The PDK used here is ASAP7 with modified .lib files: the timing, capacitance and power values were changed, while the .lef, .gds and wire RC files are unchanged. All results below are for the modified .lib, and differ from what the original PDK gives.

==> src/rtl/uart_cmd_ctrl.sv <==
// Command packet framer behind a UART receiver: SYNC, OP, DATA, CHK (OP ^ DATA).
// Holds each valid command until acknowledged and counts checksum/timeout errors.
module uart_cmd_ctrl #(
    parameter logic [7:0]  SYNC_BYTE = 8'hA5,
    parameter logic [15:0] TIMEOUT   = 16'd50000
) (
    input  logic       clk,
    input  logic       rst,
    input  logic [7:0] rx_byte,
    input  logic       rx_rdy,
    output logic       clr_rdy,
    output logic [7:0] cmd_op,
    output logic [7:0] cmd_data,
    output logic       cmd_vld,
    input  logic       cmd_ack,
    output logic       err_pulse,
    output logic [7:0] err_cnt
);

    typedef enum logic [2:0] {
        HUNT,
        GET_OP,
        GET_DATA,
        GET_CHK,
        HOLD
    } state_t;

    state_t      state_q, state_d;
    logic        clr_rdy_q, clr_rdy_d;
    logic [7:0]  cmd_op_q, cmd_op_d;
    logic [7:0]  cmd_data_q, cmd_data_d;
    logic        cmd_vld_q, cmd_vld_d;
    logic        err_pulse_q, err_pulse_d;
    logic [7:0]  err_cnt_q, err_cnt_d;
    logic [15:0] to_cnt_q, to_cnt_d;
    logic [7:0]  op_q, op_d;
    logic [7:0]  data_q, data_d;

    logic take;
    logic timed_out;
    logic err;

    function automatic logic [7:0] sat_inc8(input logic [7:0] v);
        sat_inc8 = (v == 8'hFF) ? v : v + 8'd1;
    endfunction

    // The clr_rdy pulse blocks a second take of the byte the receiver is still clearing.
    assign take      = rx_rdy && !clr_rdy_q && (state_q != HOLD);
    assign timed_out = (to_cnt_q == TIMEOUT - 16'd1);

    always_comb begin
        state_d     = state_q;
        clr_rdy_d   = take;
        cmd_op_d    = cmd_op_q;
        cmd_data_d  = cmd_data_q;
        cmd_vld_d   = cmd_vld_q;
        err_pulse_d = 1'b0;
        err_cnt_d   = err_cnt_q;
        to_cnt_d    = 16'd0;
        op_d        = op_q;
        data_d      = data_q;
        err         = 1'b0;

        case (state_q)
            HUNT: begin
                if (take && (rx_byte == SYNC_BYTE)) state_d = GET_OP;
            end
            GET_OP: begin
                if (take) begin
                    op_d    = rx_byte;
                    state_d = GET_DATA;
                end else if (timed_out) begin
                    err     = 1'b1;
                    state_d = HUNT;
                end else begin
                    to_cnt_d = to_cnt_q + 16'd1;
                end
            end
            GET_DATA: begin
                if (take) begin
                    data_d  = rx_byte;
                    state_d = GET_CHK;
                end else if (timed_out) begin
                    err     = 1'b1;
                    state_d = HUNT;
                end else begin
                    to_cnt_d = to_cnt_q + 16'd1;
                end
            end
            GET_CHK: begin
                if (take) begin
                    if (rx_byte == (op_q ^ data_q)) begin
                        cmd_op_d   = op_q;
                        cmd_data_d = data_q;
                        cmd_vld_d  = 1'b1;
                        state_d    = HOLD;
                    end else begin
                        err     = 1'b1;
                        state_d = HUNT;
                    end
                end else if (timed_out) begin
                    err     = 1'b1;
                    state_d = HUNT;
                end else begin
                    to_cnt_d = to_cnt_q + 16'd1;
                end
            end
            HOLD: begin
                if (cmd_ack && cmd_vld_q) begin
                    cmd_vld_d = 1'b0;
                    state_d   = HUNT;
                end
            end
            default: state_d = HUNT;
        endcase

        if (err) begin
            err_pulse_d = 1'b1;
            err_cnt_d   = sat_inc8(err_cnt_q);
        end
    end

    always_ff @(posedge clk or posedge rst) begin
        if (rst) begin
            state_q     <= HUNT;
            clr_rdy_q   <= 1'b0;
            cmd_op_q    <= 8'h00;
            cmd_data_q  <= 8'h00;
            cmd_vld_q   <= 1'b0;
            err_pulse_q <= 1'b0;
            err_cnt_q   <= 8'h00;
            to_cnt_q    <= 16'd0;
        end else begin
            state_q     <= state_d;
            clr_rdy_q   <= clr_rdy_d;
            cmd_op_q    <= cmd_op_d;
            cmd_data_q  <= cmd_data_d;
            cmd_vld_q   <= cmd_vld_d;
            err_pulse_q <= err_pulse_d;
            err_cnt_q   <= err_cnt_d;
            to_cnt_q    <= to_cnt_d;
        end
    end

    // Packet scratch bytes are only read after being written in the same packet.
    always_ff @(posedge clk) begin
        op_q   <= op_d;
        data_q <= data_d;
    end

    assign clr_rdy   = clr_rdy_q;
    assign cmd_op    = cmd_op_q;
    assign cmd_data  = cmd_data_q;
    assign cmd_vld   = cmd_vld_q;
    assign err_pulse = err_pulse_q;
    assign err_cnt   = err_cnt_q;

endmodule
==> config.mk <==
export PLATFORM = asap7
export DESIGN_NAME = uart_cmd_ctrl
export DESIGN_NICKNAME = d
export VERILOG_FILES = /design/src/rtl/uart_cmd_ctrl.sv
export SDC_FILE = /design/constraint.sdc
export NUM_CORES = 1
export LEC_CHECK = 0
export BUFFER_PORTS_ARGS = -buffer_cell BUFx2_ASAP7_75t_R
export CORE_MARGIN = 1.2
export CORE_UTILIZATION = 45
export CORNER = WC
export DETAILED_ROUTE_END_ITERATION = 12
export GPL_TIMING_DRIVEN = 0
export PLACE_DENSITY = 0.66
export SLEW_MARGIN = 20
export SYNTH_ARGS = -nofsm -noshare
export SYNTH_HDL_FRONTEND = slang
export SYNTH_SLANG_ARGS = --single-unit
export WC_NLDM_LIB_FILES = /design/modified/asap7sc7p5t_AO_RVT_SS_nldm_211120.lib /design/modified/asap7sc7p5t_INVBUF_RVT_SS_nldm_220122.lib /design/modified/asap7sc7p5t_OA_RVT_SS_nldm_211120.lib /design/modified/asap7sc7p5t_SIMPLE_RVT_SS_nldm_211120.lib /design/modified/asap7sc7p5t_SEQ_RVT_SS_nldm_220123.lib
==> constraint.sdc <==
# times in ps, capacitances in fF
create_clock -name clk -period 1140 [get_ports clk]
set_input_delay 57 -clock clk [delete_from_list [all_inputs] [get_ports clk]]
set_output_delay 57 -clock clk [all_outputs]
set_load 5 [all_outputs]
==> asap7_excerpts/config.mk <==
# From asap7/config.mk (excerpt)
# The design's config.mk overrides what is set with ?=.
export DONT_USE_CELLS          = *x1p*_ASAP7* *xp*_ASAP7*
export DONT_USE_CELLS          += SDF* ICG*
export PLACE_DENSITY ?= 0.60
export MIN_ROUTING_LAYER       ?= M2
export MIN_CLK_ROUTING_LAYER   ?= M4
export MAX_ROUTING_LAYER       ?= M7
==> asap7_excerpts/tech.lef <==
# From asap7/lef/asap7_tech_1x_201209.lef (excerpt)
LAYER M1
  TYPE ROUTING ;
  DIRECTION VERTICAL ;
  PITCH 0.036 ;
  WIDTH 0.018 ;
END M1
LAYER M2
  TYPE ROUTING ;
  DIRECTION HORIZONTAL ;
  WIDTH 0.018 ;
  PITCH 0.045 0.036 ;
END M2
LAYER M3
  TYPE ROUTING ;
  DIRECTION VERTICAL ;
  PITCH 0.036 ;
  WIDTH 0.018 ;
END M3
LAYER M4
  TYPE ROUTING ;
  DIRECTION HORIZONTAL ;
  PITCH 0.048 ;
  WIDTH 0.024 ;
END M4
LAYER M5
  TYPE ROUTING ;
  DIRECTION VERTICAL ;
  PITCH 0.048 ;
  WIDTH 0.024 ;
END M5
LAYER M6
  TYPE ROUTING ;
  DIRECTION HORIZONTAL ;
  PITCH 0.064 ;
  WIDTH 0.032 ;
END M6
LAYER M7
  TYPE ROUTING ;
  DIRECTION VERTICAL ;
  PITCH 0.064 ;
  WIDTH 0.032 ;
  TYPE ROUTING ;
  DIRECTION VERTICAL ;
END M7
# From asap7/lef/asap7sc7p5t_28_R_1x_220121a.lef (excerpt)
SITE asap7sc7p5t
  CLASS CORE ;
  SIZE 0.054 BY 0.270 ;
END asap7sc7p5t
==> asap7_excerpts/setRC.tcl <==
# From asap7/setRC.tcl (excerpt)
# kohm/um and fF/um, for estimates until the routed wires are extracted.
set_layer_rc -layer M2 -resistance 4.62311E-02 -capacitance 1.84542E-01
set_layer_rc -layer M3 -resistance 3.63251E-02 -capacitance 1.53955E-01
set_layer_rc -layer M4 -resistance 2.03083E-02 -capacitance 1.89434E-01
set_layer_rc -layer M5 -resistance 1.93005E-02 -capacitance 1.71593E-01
set_layer_rc -layer M6 -resistance 1.18619E-02 -capacitance 1.76146E-01
set_layer_rc -layer M7 -resistance 1.25311E-02 -capacitance 1.47030E-01
set_wire_rc -signal -resistance 3.23151E-02 -capacitance 1.73323E-01
set_wire_rc -clock -resistance 5.13971E-02 -capacitance 1.44549E-01
==> asap7_excerpts/modified/cells.lib <==
/* modified .lib (not the original values) */
/* An excerpt, not the whole library; the values are the modified ones that the flow read. Cells:
   for some kinds of gate, the type with the most total area after synthesis of run 1. It also
   covers part of the worst setup path after synthesis of run 1. Some of that path's arcs have their
   delay table, with only the index points near the path's slews and loads. Where several tables fit
   an arc's edges, the slowest sets its delay; tables that set no delay on this path are left out.
   The other tables are samples, cut to their first index points. Units and nominal conditions, the
   same in each file, are given once. Other cells, attributes and tables are omitted. */
/* /design/modified/asap7sc7p5t_AO_RVT_SS_nldm_211120.lib (modified) */
library (asap7sc7p5t_AO_RVT_SS_nldm_211120) {
  delay_model : table_lookup;
  capacitive_load_unit (1,ff);
  leakage_power_unit : "1pW";
  time_unit : "1ps";
  voltage_unit : "1V";
  input_threshold_pct_fall : 50;
  input_threshold_pct_rise : 50;
  nom_voltage : 0.63;
  output_threshold_pct_fall : 50;
  output_threshold_pct_rise : 50;
  slew_lower_threshold_pct_fall : 10;
  slew_lower_threshold_pct_rise : 10;
  slew_upper_threshold_pct_fall : 90;
  slew_upper_threshold_pct_rise : 90;
  lu_table_template (delay_template_7x7_x1) {
    variable_1 : input_net_transition;
    variable_2 : total_output_net_capacitance;
  }
  cell (AOI21x1_ASAP7_75t_R) {
    area : 0.11664;
    leakage_power () {
      value : 886.297;
    }
    pin (Y) {
      direction : output;
      function : "(!A1 * !B) + (!A2 * !B)";
      max_capacitance : 23.04;
      timing () {
        related_pin : "A1";
        timing_sense : negative_unate;
        timing_type : combinational;
        cell_rise (delay_template_7x7_x1) {
          index_1 ("5, 10");
          index_2 ("0.36, 0.72, 1.44");
          values ( \
            "15.417, 18.5635, 24.6218", \
            "16.9388, 20.1082, 26.2542" \
          );
        }
      }
    }
    pin (A1) {
      direction : input;
      capacitance : 1.10151;
      rise_capacitance : 1.09227;
      fall_capacitance : 1.10151;
    }
    pin (A2) {
      direction : input;
      capacitance : 0.947327;
      rise_capacitance : 0.947327;
      fall_capacitance : 0.94492;
    }
    pin (B) {
      direction : input;
      capacitance : 1.14099;
      rise_capacitance : 1.14099;
      fall_capacitance : 1.13874;
    }
  }
}
/* /design/modified/asap7sc7p5t_INVBUF_RVT_SS_nldm_220122.lib (modified) */
library (asap7sc7p5t_INVBUF_RVT_SS_nldm_211120) {
  lu_table_template (delay_template_7x7_x1) {
    variable_1 : input_net_transition;
    variable_2 : total_output_net_capacitance;
  }
  cell (BUFx2_ASAP7_75t_R) {
    area : 0.0729;
    leakage_power () {
      value : 942.95;
    }
    pin (Y) {
      direction : output;
      function : "A";
      max_capacitance : 92.16;
      timing () {
        related_pin : "A";
        timing_sense : positive_unate;
        timing_type : combinational;
        cell_rise (delay_template_7x7_x1) {
          index_1 ("5, 10, 20");
          index_2 ("1.44, 2.88, 5.76");
          values ( \
            "22.4545, 27.3284, 36.2162", \
            "24.1999, 29.0956, 37.8919", \
            "27.5052, 32.3568, 41.2527" \
          );
        }
      }
    }
    pin (A) {
      direction : input;
      capacitance : 0.46598;
      rise_capacitance : 0.46598;
      fall_capacitance : 0.465865;
    }
  }
  cell (INVx1_ASAP7_75t_R) {
    area : 0.04374;
    leakage_power () {
      value : 445.51;
    }
    pin (Y) {
      direction : output;
      function : "!A";
      max_capacitance : 46.08;
      timing () {
        related_pin : "A";
        timing_sense : negative_unate;
        timing_type : combinational;
        cell_rise (delay_template_7x7_x1) {
          index_1 ("5, 10, 20");
          index_2 ("0.72, 1.44");
          values ( \
            "10.3335, 15.2082", \
            "12.1737, 17.0821", \
            "15.8184, 20.83" \
          );
        }
      }
    }
    pin (A) {
      direction : input;
      capacitance : 0.491951;
      rise_capacitance : 0.491951;
      fall_capacitance : 0.491395;
    }
  }
}
/* /design/modified/asap7sc7p5t_OA_RVT_SS_nldm_211120.lib (modified) */
library (asap7sc7p5t_OA_RVT_SS_nldm_211120) {
  lu_table_template (delay_template_7x7_x1) {
    variable_1 : input_net_transition;
    variable_2 : total_output_net_capacitance;
  }
  cell (OA21x2_ASAP7_75t_R) {
    area : 0.10206;
    leakage_power () {
      value : 1871.76;
    }
    pin (Y) {
      direction : output;
      function : "(A1 * B) + (A2 * B)";
      max_capacitance : 92.16;
      timing () {
        related_pin : "A1";
        timing_sense : positive_unate;
        timing_type : combinational;
        cell_rise (delay_template_7x7_x1) {
          index_1 ("5, 10");
          index_2 ("1.44, 2.88");
          values ( \
            "34.4249, 41.0394", \
            "36.1704, 42.794" \
          );
        }
      }
    }
    pin (A1) {
      direction : input;
      capacitance : 0.538655;
      rise_capacitance : 0.533748;
      fall_capacitance : 0.538655;
    }
    pin (A2) {
      direction : input;
      capacitance : 0.57007;
      rise_capacitance : 0.57007;
      fall_capacitance : 0.569252;
    }
    pin (B) {
      direction : input;
      capacitance : 0.558188;
      rise_capacitance : 0.558188;
      fall_capacitance : 0.551824;
    }
  }
}
/* /design/modified/asap7sc7p5t_SIMPLE_RVT_SS_nldm_211120.lib (modified) */
library (asap7sc7p5t_SIMPLE_RVT_SS_nldm_211120) {
  lu_table_template (delay_template_7x7_x1) {
    variable_1 : input_net_transition;
    variable_2 : total_output_net_capacitance;
  }
  power_lut_template (power_template_7x7_x1) {
    variable_1 : input_transition_time;
    variable_2 : total_output_net_capacitance;
  }
  cell (AND2x2_ASAP7_75t_R) {
    area : 0.08748;
    leakage_power () {
      value : 1626.09;
    }
    pin (Y) {
      direction : output;
      function : "(A * B)";
      max_capacitance : 92.16;
      timing () {
        related_pin : "B";
        timing_sense : positive_unate;
        timing_type : combinational;
        cell_rise (delay_template_7x7_x1) {
          index_1 ("10, 20");
          index_2 ("1.44, 2.88, 5.76");
          values ( \
            "22.2316, 26.4932, 33.9784", \
            "24.6468, 28.8967, 36.408" \
          );
        }
      }
    }
    pin (A) {
      direction : input;
      capacitance : 0.331147;
      rise_capacitance : 0.331147;
      fall_capacitance : 0.323494;
    }
    pin (B) {
      direction : input;
      capacitance : 0.362887;
      rise_capacitance : 0.362517;
      fall_capacitance : 0.362887;
    }
  }
  cell (MAJx2_ASAP7_75t_R) {
    area : 0.13122;
    leakage_power () {
      value : 1506.76;
    }
    pin (Y) {
      direction : output;
      function : "(A * B) + (A * C) + (B * C)";
      max_capacitance : 92.16;
      timing () {
        related_pin : "A";
        timing_sense : positive_unate;
        timing_type : combinational;
        cell_rise (delay_template_7x7_x1) {
          index_1 ("5, 10");
          index_2 ("1.44, 2.88");
          values ( \
            "38.3691, 45.4954", \
            "40.2148, 47.3213" \
          );
        }
      }
    }
    pin (A) {
      direction : input;
      capacitance : 0.522527;
      rise_capacitance : 0.522258;
      fall_capacitance : 0.522527;
    }
    pin (B) {
      direction : input;
      capacitance : 0.983456;
      rise_capacitance : 0.97556;
      fall_capacitance : 0.983456;
    }
    pin (C) {
      direction : input;
      capacitance : 0.829664;
      rise_capacitance : 0.829664;
      fall_capacitance : 0.828059;
    }
  }
  cell (NAND2x1_ASAP7_75t_R) {
    area : 0.08748;
    leakage_power () {
      value : 673.134;
    }
    pin (Y) {
      direction : output;
      function : "(!A) + (!B)";
      max_capacitance : 46.08;
      timing () {
        related_pin : "A";
        timing_sense : negative_unate;
        timing_type : combinational;
        cell_rise (delay_template_7x7_x1) {
          index_1 ("5, 10");
          index_2 ("0.72, 1.44");
          values ( \
            "14.1904, 18.69", \
            "15.7491, 20.2874" \
          );
        }
      }
      internal_power () {
        related_pin : "B";
        rise_power (power_template_7x7_x1) {
          index_1 ("5, 10, 20");
          index_2 ("0.72, 1.44, 2.88");
          values ( \
            "0.0898037, 0.0926127, 0.094656", \
            "0.0861155, 0.0896326, 0.0920686", \
            "0.0832515, 0.0851486, 0.0887" \
          );
        }
      }
    }
    pin (A) {
      direction : input;
      capacitance : 0.943397;
      rise_capacitance : 0.943397;
      fall_capacitance : 0.910268;
    }
    pin (B) {
      direction : input;
      capacitance : 0.942933;
      rise_capacitance : 0.942839;
      fall_capacitance : 0.942933;
    }
  }
  cell (NOR2x1_ASAP7_75t_R) {
    area : 0.08748;
    leakage_power () {
      value : 622.164;
    }
    pin (Y) {
      direction : output;
      function : "(!A * !B)";
      max_capacitance : 46.08;
      timing () {
        related_pin : "A";
        timing_sense : negative_unate;
        timing_type : combinational;
        cell_rise (delay_template_7x7_x1) {
          index_1 ("5, 10");
          index_2 ("0.72, 1.44, 2.88");
          values ( \
            "19.662, 26.2187, 39.1888", \
            "21.9633, 28.5686, 41.592" \
          );
        }
      }
    }
    pin (A) {
      direction : input;
      capacitance : 1.01542;
      rise_capacitance : 0.986139;
      fall_capacitance : 1.01542;
    }
    pin (B) {
      direction : input;
      capacitance : 1.03211;
      rise_capacitance : 1.03211;
      fall_capacitance : 1.03025;
    }
  }
  cell (OR5x1_ASAP7_75t_R) {
    area : 0.11664;
    leakage_power () {
      value : 672.178;
    }
    pin (Y) {
      direction : output;
      function : "(A) + (B) + (C) + (D) + (E)";
      max_capacitance : 46.08;
      timing () {
        related_pin : "D";
        timing_sense : positive_unate;
        timing_type : combinational;
        cell_fall (delay_template_7x7_x1) {
          index_1 ("80, 160");
          index_2 ("0.72, 1.44, 2.88, 5.76");
          values ( \
            "100.348, 109.063, 122.775, 144.984", \
            "109.552, 118.628, 133.037, 155.819" \
          );
        }
      }
    }
    pin (A) {
      direction : input;
      capacitance : 0.376785;
      rise_capacitance : 0.376785;
      fall_capacitance : 0.375161;
    }
    pin (B) {
      direction : input;
      capacitance : 0.339096;
      rise_capacitance : 0.334232;
      fall_capacitance : 0.339096;
    }
    pin (C) {
      direction : input;
      capacitance : 0.337891;
      rise_capacitance : 0.331559;
      fall_capacitance : 0.337891;
    }
    pin (D) {
      direction : input;
      capacitance : 0.33889;
      rise_capacitance : 0.331431;
      fall_capacitance : 0.33889;
    }
    pin (E) {
      direction : input;
      capacitance : 0.367903;
      rise_capacitance : 0.359673;
      fall_capacitance : 0.367903;
    }
  }
  cell (TIEHIx1_ASAP7_75t_R) {
    area : 0.04374;
    leakage_power () {
      value : 0.620686;
    }
    pin (H) {
      direction : output;
      function : "1";
    }
  }
  cell (XNOR2x2_ASAP7_75t_R) {
    area : 0.16038;
    leakage_power () {
      value : 2787.97;
    }
    pin (Y) {
      direction : output;
      function : "(A * B) + (!A * !B)";
      max_capacitance : 92.16;
      internal_power () {
        related_pin : "B";
        when : "!A";
        rise_power (power_template_7x7_x1) {
          index_1 ("5, 10, 20");
          index_2 ("1.44, 2.88");
          values ( \
            "0.299838, 0.304116", \
            "0.297095, 0.301282", \
            "0.294388, 0.2986" \
          );
        }
      }
    }
    pin (A) {
      direction : input;
      capacitance : 0.884147;
      rise_capacitance : 0.883349;
      fall_capacitance : 0.884147;
    }
    pin (B) {
      direction : input;
      capacitance : 0.841615;
      rise_capacitance : 0.841615;
      fall_capacitance : 0.758175;
    }
  }
  cell (XOR2x2_ASAP7_75t_R) {
    area : 0.16038;
    pin (Y) {
      direction : output;
      function : "(A * !B) + (!A * B)";
      max_capacitance : 92.16;
      timing () {
        related_pin : "B";
        timing_sense : negative_unate;
        timing_type : combinational;
        when : "A";
        cell_rise (delay_template_7x7_x1) {
          index_1 ("20, 40, 80");
          index_2 ("1.44, 2.88, 5.76");
          values ( \
            "44.765, 49.7908, 58.4426", \
            "50.344, 55.3559, 64.0221", \
            "58.6639, 63.6633, 72.3444" \
          );
        }
      }
    }
    pin (A) {
      direction : input;
      capacitance : 0.83031;
      rise_capacitance : 0.767837;
      fall_capacitance : 0.83031;
    }
    pin (B) {
      direction : input;
      capacitance : 0.883133;
      rise_capacitance : 0.883133;
      fall_capacitance : 0.875289;
    }
  }
}
/* /design/modified/asap7sc7p5t_SEQ_RVT_SS_nldm_220123.lib (modified) */
library (asap7sc7p5t_SEQ_RVT_SS_nldm_220123) {
  lu_table_template (delay_template_7x7) {
    variable_1 : input_net_transition;
    variable_2 : total_output_net_capacitance;
  }
  power_lut_template (passive_power_template_7x1) {
    variable_1 : input_transition_time;
  }
  cell (DFFASRHQNx1_ASAP7_75t_R) {
    area : 0.37908;
    leakage_power () {
      value : 3643.99;
    }
    pin (QN) {
      direction : output;
      function : "IQN";
      max_capacitance : 46.08;
      timing () {
        related_pin : "CLK";
        timing_sense : non_unate;
        timing_type : rising_edge;
        cell_fall (delay_template_7x7) {
          index_1 ("5, 10, 20");
          index_2 ("2.88, 5.76, 11.52");
          values ( \
            "145.452, 174.222, 219.954", \
            "148.05, 176.8, 222.583", \
            "153.206, 181.969, 227.724" \
          );
        }
      }
    }
    pin (CLK) {
      direction : input;
      capacitance : 0.468701;
      rise_capacitance : 0.468701;
      fall_capacitance : 0.468068;
      internal_power () {
        when : "(!D * !RESETN * !SETN * !QN)";
        rise_power (passive_power_template_7x1) {
          index_1 ("5, 10, 20");
          values ( \
            "0.167692, 0.16645, 0.164483" \
          );
        }
      }
    }
    pin (D) {
      direction : input;
      capacitance : 0.570036;
      rise_capacitance : 0.570036;
      fall_capacitance : 0.563428;
    }
    pin (RESETN) {
      direction : input;
      capacitance : 0.760347;
      rise_capacitance : 0.760347;
      fall_capacitance : 0.757151;
    }
    pin (SETN) {
      direction : input;
      capacitance : 1.10852;
      rise_capacitance : 1.10852;
      fall_capacitance : 1.10797;
    }
    ff (IQN,IQNN) {
      clear : "!SETN";
      clocked_on : "CLK";
      next_state : "!D";
      preset : "!RESETN";
    }
  }
}
# results with the modified .lib
==> Word-level counts from Yosys, hierarchy flattened <==
Index checks and enable logic that the tools add are counted.
{ "word_totals": {"reg_bits": 62, "in_bits": 12} }
{ "op_classes": {"add_sub_neg": 2, "eq_ne": 13, "muxes": 21, "bitwise_logic": 2, "n_reduce_logical": 15} }
{ "op_table": {"columns": ["op", "n"], "rows": [
  ["2-to-1 mux 16 bit", 3],
  ["2-to-1 mux 3 bit", 7],
  ["adder 16 x 1 -> 16 bit (second input constant)", 1],
  ["== test 16 bit (second input constant)", 1],
  ["== test 8 bit (second input constant)", 2],
  ["case mux 3 bit (5 select lines)", 1],
  ["adder 8 x 1 -> 8 bit (second input constant)", 1],
  ["== test 8 bit", 1],
  ["2-to-1 mux 1 bit", 8],
  ["!= test 2 bit (second input constant)", 4],
  ["AND reduction 2 bit", 4],
  ["XOR 8 bit", 1],
  ["== test 3 x 2 -> 1 bit (second input constant)", 2],
  ["logical AND 1 bit", 4],
  ["case mux 1 bit (2 select lines)", 2],
  ["AND reduction 4 bit", 1],
  ["== test 3 x 1 -> 1 bit (second input constant)", 1],
  ["== test 3 bit (second input constant)", 1],
  ["logical NOT 3 bit", 1],
  ["!= test 3 bit (second input constant)", 1],
  ["AND reduction 3 bit", 1],
  ["OR reduction 3 bit", 1],
  ["nonzero test 2 bit", 1],
  ["OR reduction 2 bit", 1],
  ["other kinds (2)", 2]
]} }

==> Logic depth before layout (Yosys ltp) <==
Gate-level depths: netlist of run 1.
{ "logic_depth": {"depth_word": 6, "ltp_mapped": 9} }

==> Least setup slack after synthesis of run 1 <==
OpenSTA, ideal clock, no wires.
{ "synth_timing": {"kind": "register to register", "startpoint": "register to_cnt_q[0]", "endpoint": "register to_cnt_q[15]", "setup_time_ps": 46.1, "arrival_time_ps": 612.6, "required_ps": 1093.9, "setup_slack_ps": 481.3, "path_stages_with_launch": 7, "synth_period_minus_slack_ps": 658.7, "cell_sequence": "DFFASRHQNx1 -> OR5x1 -> OR5x1 -> OR4x1 -> OR3x1 -> XOR2x2 -> AND2x2"} }
{ "synth_via": {"elab_chain_cells": 4, "elab_cells_between_ends": 5, "cone_classes": "add/sub (1); eq/ne (1); mux (3)"} }
{ "synth_lines": {"columns": ["item", "line_no", "source"], "rows": [
  ["start, declared", "35", "logic [15:0] to_cnt_q, to_cnt_d;"],
  ["start signal, assigned", "141", "to_cnt_q <= to_cnt_d;"],
  ["adder 16 x 1 -> 16 bit / == test 16 bit (equally long branches)", null, null],
  ["2-to-1 mux 16 bit *", "72, 83, 101", null],
  ["2-to-1 mux 16 bit *", "80", "if (take) begin"],
  ["2-to-1 mux 16 bit *", null, null],
  ["net to_cnt_d[15]", "35", null]
]} }
The timed path passes the listed nets; every way through them passes the cells marked *.
A chain may end at the register's enable or synchronous reset.

==> Worst setup path after layout of run 1 <==
Ends and elaborated chain as after synthesis.

==> The excerpt's cells in the synthesized netlist of run 1 <==
{ "synth_cell_usage": {"columns": ["lib_cell", "n", "area_um2"], "rows": [
  ["DFFASRHQNx1", 46, 17.438],
  ["XNOR2x2", 15, 2.406],
  ["NAND2x1", 25, 2.187],
  ["AND2x2", 23, 2.012],
  ["AOI21x1", 17, 1.983],
  ["INVx1", 39, 1.706],
  ["OA21x2", 16, 1.633],
  ["BUFx2", 22, 1.604],
  ["NOR2x1", 14, 1.225],
  ["OR5x1", 10, 1.166],
  ["XOR2x2", 4, 0.642],
  ["MAJx2", 1, 0.131],
  ["TIEHIx1", 1, 0.044],
  ["other types (12)", 86, 11.402],
  ["all cells", 319, 45.577]
]} }

==> Worst setup path after synthesis of run 1, arc by arc <==
OpenSTA, ideal clock, no wires.
{ "synth_path_start": {"kind": "register to register", "launch_clk_at_ps": 0.0} }
{ "synth_arcs": {"columns": ["lib_cell", "pins", "edge_in_out", "input_transition_ps", "fanout", "output_load_fF", "arc_delay_ps"], "rows": [
  ["DFFASRHQNx1", "CLK->QN", "rise->fall", 0.0, 6, 3.36, 147.6],
  ["OR5x1", "D->Y", "fall->fall", 90.4, 5, 2.46, 120.1],
  ["OR5x1", "E->Y", "fall->fall", 55.7, 5, 2.50, 115.8],
  ["OR4x1", "D->Y", "fall->fall", 56.4, 4, 2.44, 96.6],
  ["OR3x1", "C->Y", "fall->fall", 50.7, 2, 1.25, 68.4],
  ["XOR2x2", "B->Y", "fall->rise", 31.5, 1, 0.36, 44.2],
  ["AND2x2", "B->Y", "rise->rise", 11.0, 1, 0.57, 19.9]
]} }
{ "synth_path_end": {"arrival_time_ps": 612.6, "required_ps": 1093.9, "setup_slack_ps": 481.3} }

# results with the modified .lib
==> results.toml, run 1 <==
[yosys]
synth_fa_ha_area_share_pct = 0.288
synth_compound_area_share_pct = 11.6
synth_area_um2 = 45.6
netlist_instances = 319
syn_area_per_cell_um2 = 0.143
async_reset_ff_share_pct = 74.2
synth_flop_cell = "DFFASRHQNx1"
synth_comb_area_leader = "simple AND/OR/NAND/NOR gates"
yosysTopAreaCell = "DFFASRHQNx1"
ys_seq_area_share_pct = 48.5
synth_warnings = 1
synth_cell_types = 25
synth_seq_cells = 62
synth_xor_area_share_pct = 6.69
ys_top_cells_by_area = "DFFASRHQNx1 (38%), DFFHQNx1 (10%), XNOR2x2 (5.3%)"
netlist.area_leader.share_pct = 38.3
synth-simple-area-share_pct = 25.5

[clock_tree]
clock_tree.buffer_depth = 2
cts-resized-gates = 0
clk_latency_ps = 86
cts_made_buffers = 9
clock_sinks = 62
clkTransAtPathRegs_ps = 49
cts-htree-levels = 3
tritoncts = "done"
root_buffer = "BUFx2"

[worst_hold_path]
hold_path.class = "in2reg"

[floorplan]
design.die.area_um2 = 155
rows = 36
start_util_pct = 46.9
io-pin-count = 39
coreArea_um2 = 97.1
die_y_um = 12.5
die_w_um = 12.5

[timing]
rsz0062_at_grt = "false"
worst_pin_slew_ps = 123
finClkSkew_ps = 8.06
timing.final.crit_share_pct = 61.3
fin_setup_tns_ps = 0
setup_viol = 0
maxSlewViolCount = 0
holdWs_ps = 3.99
fin_crit_ps = 699
finalHoldViolCount = 0
relSlewSlack_pct = 61.6
fmax_mhz = 1430

[route]
wl_per_cell_um = 1.60
drtAntennaViolNets = 0
dr.pass1.iters = 4
wl_m3_um = 403
vias_per_cell = 6.05
drt_iter0_markers = 106
post-route-drc-count = 0
dr_wl_m4_um = 48
wl_um = 809
vias = 3056
drt-m2-wl_um = 323

[critical_path]
reg2reg_slack_ps = 441
crit_chain = "OR5x1 -> OR5x1 -> OR4x1 -> OR3x1 -> XOR2x2 -> AND2x2"
worst_path_max_delay_cell = "DFFASRHQNx1"
cp_max_fo = 6
cp.required_ps = 1189
critical_path_arrival_ps = 748
end_kind = "flip-flop"
crit_buf_inv = 0
timing_worst_setup_path_type = "reg2reg"
cp-start-kind = "flip-flop"
cp_slowest_stage_delay_ps = 176
cp_common_cell = "OR5x1"
crit_family = "simple AND/OR/NAND/NOR gates"

[finish]
fillers = 542
regArea_um2 = 22.1
final_cell_mix = "BUFx2 (83), DFFASRHQNx1 (46), TIEHIx1 (46)"
postLayoutCellArea_um2 = 55.1
num_antenna_cells = 0
drive_gt1_share_pct = 37.0
multi_input_area_um2 = 20.1
final_nets = 440
layout_commonest_cell = "BUFx2"
area_delta_synth_final_pct = 21.0

[grt]
grt.overflow.total = 0
grt_pass1_wl_um = 1360
grt_pass1_vias = 2957
track_usage_pct = 6.80
grt_max_degree = 23

[power_and_ir_drop]
leakage_nw = 420
p_per_area_mw_per_mm2 = 2400
irDropWorstVdd_uv = 879

[placed_design]
dp_hpwl_um = 606
dpl_cell_area_um2 = 53.0
gp_congestion = 0.526
portBuffers = 38

[run_status]
status = "finished, final reports clean"

[flow_run]
cap_violations = 0
==> per-layer routing <==
layer	part of all wire, %	up-vias	GRT usage [%]
M1	-	1216	-
M2	40	1675	15.0
M3	50	136	13.7
M4	5.9	29	1.85
M5	4.1	0	2.77
M6	0	0	0
M7	0	-	0
==> registers in the layout, indices dropped and copies added (netlist names) <==
register and count:
data_q 8, op_q 8, cmd_vld 1, state_q 3, to_cnt_q 16, err_cnt 8
cmd_data 8, cmd_op 8, clr_rdy 1, err_pulse 1
==> what timing repair did <==
item	4_1_cts	5_1_grt
hold buffers	9	4
hold endpoints to repair	15	7
setup buffers	0	0
==> cells by family (layout without fill, tap and decap cells) <==
family	after synthesis	count (layout)
flops	62	62
fa+ha+maj	1	1
buf+inv	61	130
xor+xnor	19	19
other cells	1	46
simple gates	125	125
compound gates	50	50
==> worst paths after layout <==
| kind | from | endpoint | cells after the start |
|---|---|---|---|
| setup / recovery | to_cnt_q[0]$_DFF_PP0_ | to_cnt_q[15]$_DFF_PP0_ | 6 |
| hold / removal | rx_byte[1] | data_q[1]$_DFFE_PP_ | 2 |
| setup reg to reg | to_cnt_q[0]$_DFF_PP0_ | to_cnt_q[15]$_DFF_PP0_ | 6 |
| hold reg to reg | op_q[3]$_DFFE_PP_ | cmd_op[3]$_DFFE_PP0P_ | 1 |
| max in group asynchronous | rst | cmd_data[4]$_DFFE_PP0P_ | 7 |
| min in group asynchronous | rst | to_cnt_q[1]$_DFF_PP0_ | 5 |
==> power breakdown <==
part           internal, mW  switching [mW]  leakage [nW]  total [mW]
Clock               0.00712          0.0190          9.00      0.0261
Sequential           0.0437          0.0112           147      0.0550
Combinational        0.0251          0.0257           264      0.0510
==> synth_stat cells (all sizes together) (6+ instances only) <==
library cell / instances
DFFASRHQN: 46
XNOR2: 15
OR4: 6
OR5: 10
NAND2: 25
INV: 39
AND3: 16
NOR2: 14
AND2: 23
AOI21: 17
BUF: 22
OA21: 16
DFFHQN: 16
AO21: 11
OR2: 8
OR3: 11
AND4: 8
==> layout make-up <==
cell class / instances / area share (%)
Tap cell: 72 / 3.81
Timing Repair Buffer: 53 / 7.70
Sequential cell: 62 / 40.1
Clock buffer: 11 / 1.53
Clock inverter: 5 / 0.661
Buffer: 22 / 2.91
Tie cell: 46 / 3.65
Inverter: 39 / 3.15
Multi-Input combinational cell: 195 / 36.5
==> per-stage QoR <==
step | setup slack (ps) | util [%] | instances | power, mW
3_5_place_dp | 450 | 54.5 | 476 | 0.107
4_1_cts | 438 | 56.5 | 501 | 0.133
6_report | 441 | 56.8 | 505 | 0.132
3_3_place_gp | 453 | 54.0 | 474 | 0.106
2_1_floorplan | 481 | - | 364 | 0.0992
5_1_grt | 423 | 56.8 | 505 | 0.139
Note: power is estimated with default switching activity, not from simulation.
==> run 2, diff against run 1 <==
Clock period 1140 ps to 690 ps, I/O delays scaled along.
# results with the modified .lib
==> run 2 against run 1 <==
Clock power increased by 64%; clock skew decreased by 0.48 ps; non-clock buffer count increased by 16; first-iteration DRC count decreased by 37%; via count increased by 2.0%; setup slack got worse by 420 ps; power increased by 66%; register-to-register slack got worse by 420 ps; critical path depth unchanged; critical path type unchanged.
==> results.toml, run 2 (synthesis results as in run 1) <==
[finish]
layout.cells.non_filler = 521
largest_register_ffs = 16
top_register = "to_cnt_q"
final_cell_mix = "BUFx2 (94), DFFASRHQNx1 (46), TIEHIx1 (46)"
final_nets = 456
num_antenna_cells = 0
layout_commonest_cell = "BUFx2"
area_delta_synth_final_pct = 23.7
fillers = 532
drive_gt1_share_pct = 39.2

[timing]
fin_crit_ps = 664
maxSlewViolCount = 0
setup_viol = 0
fin_setup_tns_ps = 0
finalHoldViolCount = 0
finClkSkew_ps = 7.57
timing.final.crit_share_pct = 96.3
worst_pin_slew_ps = 123
fmax_mhz = 1510
rsz0062_at_grt = "false"
relSlewSlack_pct = 61.7

[flow_run]
cap_violations = 0

[grt]
grt_max_degree = 23
grt.overflow.total = 0
grt_pass1_vias = 3004
track_usage_pct = 6.89
grt_pass1_wl_um = 1370

[clock_tree]
root_buffer = "BUFx2"
cts-htree-levels = 3
cts-resized-gates = 0
clkTransAtPathRegs_ps = 47
clock_sinks = 62
cts_made_buffers = 9
clock_tree.buffer_depth = 2
clk_latency_ps = 85
tritoncts = "done"

[critical_path]
timing_worst_setup_path_type = "reg2reg"
startpoint = "to_cnt_q[0]$_DFF_PP0_"
cp-start-kind = "flip-flop"
cp_max_fo = 5
reg2reg_depth = 6
reg2reg_from = "to_cnt_q[0]$_DFF_PP0_"
cp.required_ps = 737
critical_path_arrival_ps = 712
end_kind = "flip-flop"

[floorplan]
start_util_pct = 46.9
coreArea_um2 = 97.1
rows = 36
die_y_um = 12.5
die_w_um = 12.5
design.die.area_um2 = 155
io-pin-count = 39

[route]
wl_um = 829
drt_iter0_markers = 67
vias_per_cell = 5.98
dr_wl_m4_um = 56
drtAntennaViolNets = 0
post-route-drc-count = 0
drt-m2-wl_um = 322
wl_per_cell_um = 1.59
dr.pass1.iters = 3
wl_m3_um = 419
vias = 3118

[power_and_ir_drop]
p_clk_share_pct = 19.5
combinationalPowerShare_pct = 39.5
p_sw_mw = 0.0925
irDropWorstVdd_uv = 1430
p_int_mw = 0.127
p_per_area_mw_per_mm2 = 3890
leakage_nw = 431
power_frac_seq_pct = 41.0
switching_share_pct = 42.1

[placed_design]
portBuffers = 38
gp_congestion = 0.526
dp_hpwl_um = 606
place_inst = 476

[worst_hold_path]
hold_path.class = "in2reg"
hold_depth = 3
min_from = "rx_byte[1]"

[run_status]
status = "finished, final reports clean"
==> run 2: cell count changes in the layout (fill, tap and decap cells not counted), sizes merged <==
cell,previous run,this run
BUF,86,102
==> run 2: worst max-delay path, stage by stage, from the launching register on <==
cell         delay [ps]
DFFASRHQNx1         146
OR5x1               120
OR5x1               123
OR4x1               101
OR3x1                72
XOR2x2               45
AND2x2               20
==> run 2: layout make-up <==
| type | count | area (µm²) | share of cell area (%) |
|---|---|---|---|
| flip-flops and latches | 62 | 22.1 | 39.2 |
| multi-input cells | 195 | 20.1 | 35.7 |
| repair buffers | 69 | 5.48 | 9.73 |
| well taps | 72 | 2.10 | 3.72 |
| tie cells | 46 | 2.01 | 3.57 |
| inverters | 39 | 1.74 | 3.08 |
| plain buffers | 22 | 1.60 | 2.85 |
| clock buffers | 11 | 0.846 | 1.50 |
| clock inverters | 5 | 0.365 | 0.647 |
==> run 2: metrics by stage <==
stage | cell area, µm² | hold WS [ps] | worst slack, ps | util, % | power [mW]
6_report | 56.4 | 5.44 | 25.7 | 58.0 | 0.220
3_5_place_dp | 53.0 | 39.1 | 0.173 | 54.5 | 0.177
4_1_cts | 55.6 | 0.689 | 13.3 | 57.3 | 0.220
3_3_place_gp | 52.4 | 53.3 | 3.47 | 54.0 | 0.175
2_1_floorplan | 47.5 | 24.7 | 31.3 | - | 0.164
5_1_grt | 56.4 | 2.38 | 12.4 | 58.0 | 0.230
==> run 2: path summary, 6_finish.rpt <==
check | to | slack [ps]
setup / recovery | to_cnt_q[15]$_DFF_PP0_ | 26
hold / removal | op_q[1]$_DFFE_PP_ | 5
setup reg to reg | to_cnt_q[15]$_DFF_PP0_ | 26
hold reg to reg | cmd_op[3]$_DFFE_PP0P_ | 116
max in group asynchronous | cmd_data[4]$_DFFE_PP0P_ | 589
min in group asynchronous | err_cnt[2]$_DFFE_PP0P_ | 23
==> run 2: layer usage <==
| layer | vias to the layer above | track usage [%] | share of wire, % |
|---|---|---|---|
| M7 | - | 0 | 0 |
| M6 | 0 | 0 | 0 |
| M5 | 0 | 2.77 | 3.7 |
| M4 | 29 | 1.88 | 6.8 |
| M3 | 136 | 14.0 | 51 |
| M2 | 1705 | 15.1 | 39 |
| M1 | 1248 | - | - |
==> run 2: power by group through the flow <==
stage	clock (mW)	combinational, mW	sequential, mW
after floorplan	0	0.0732	0.0904
after global placement	0	0.0818	0.0933
after detailed placement	0	0.0834	0.0932
after CTS	0.0436	0.0864	0.0903
after global routing	0.0464	0.0922	0.0916
final	0.0428	0.0867	0.0900
==> run 2: what timing repair did <==
action                     CTS  global route
setup buffers                2             3
setup endpoints to repair    1             1
hold buffers                17             7
cloned                       0             0
hold endpoints to repair    51             7
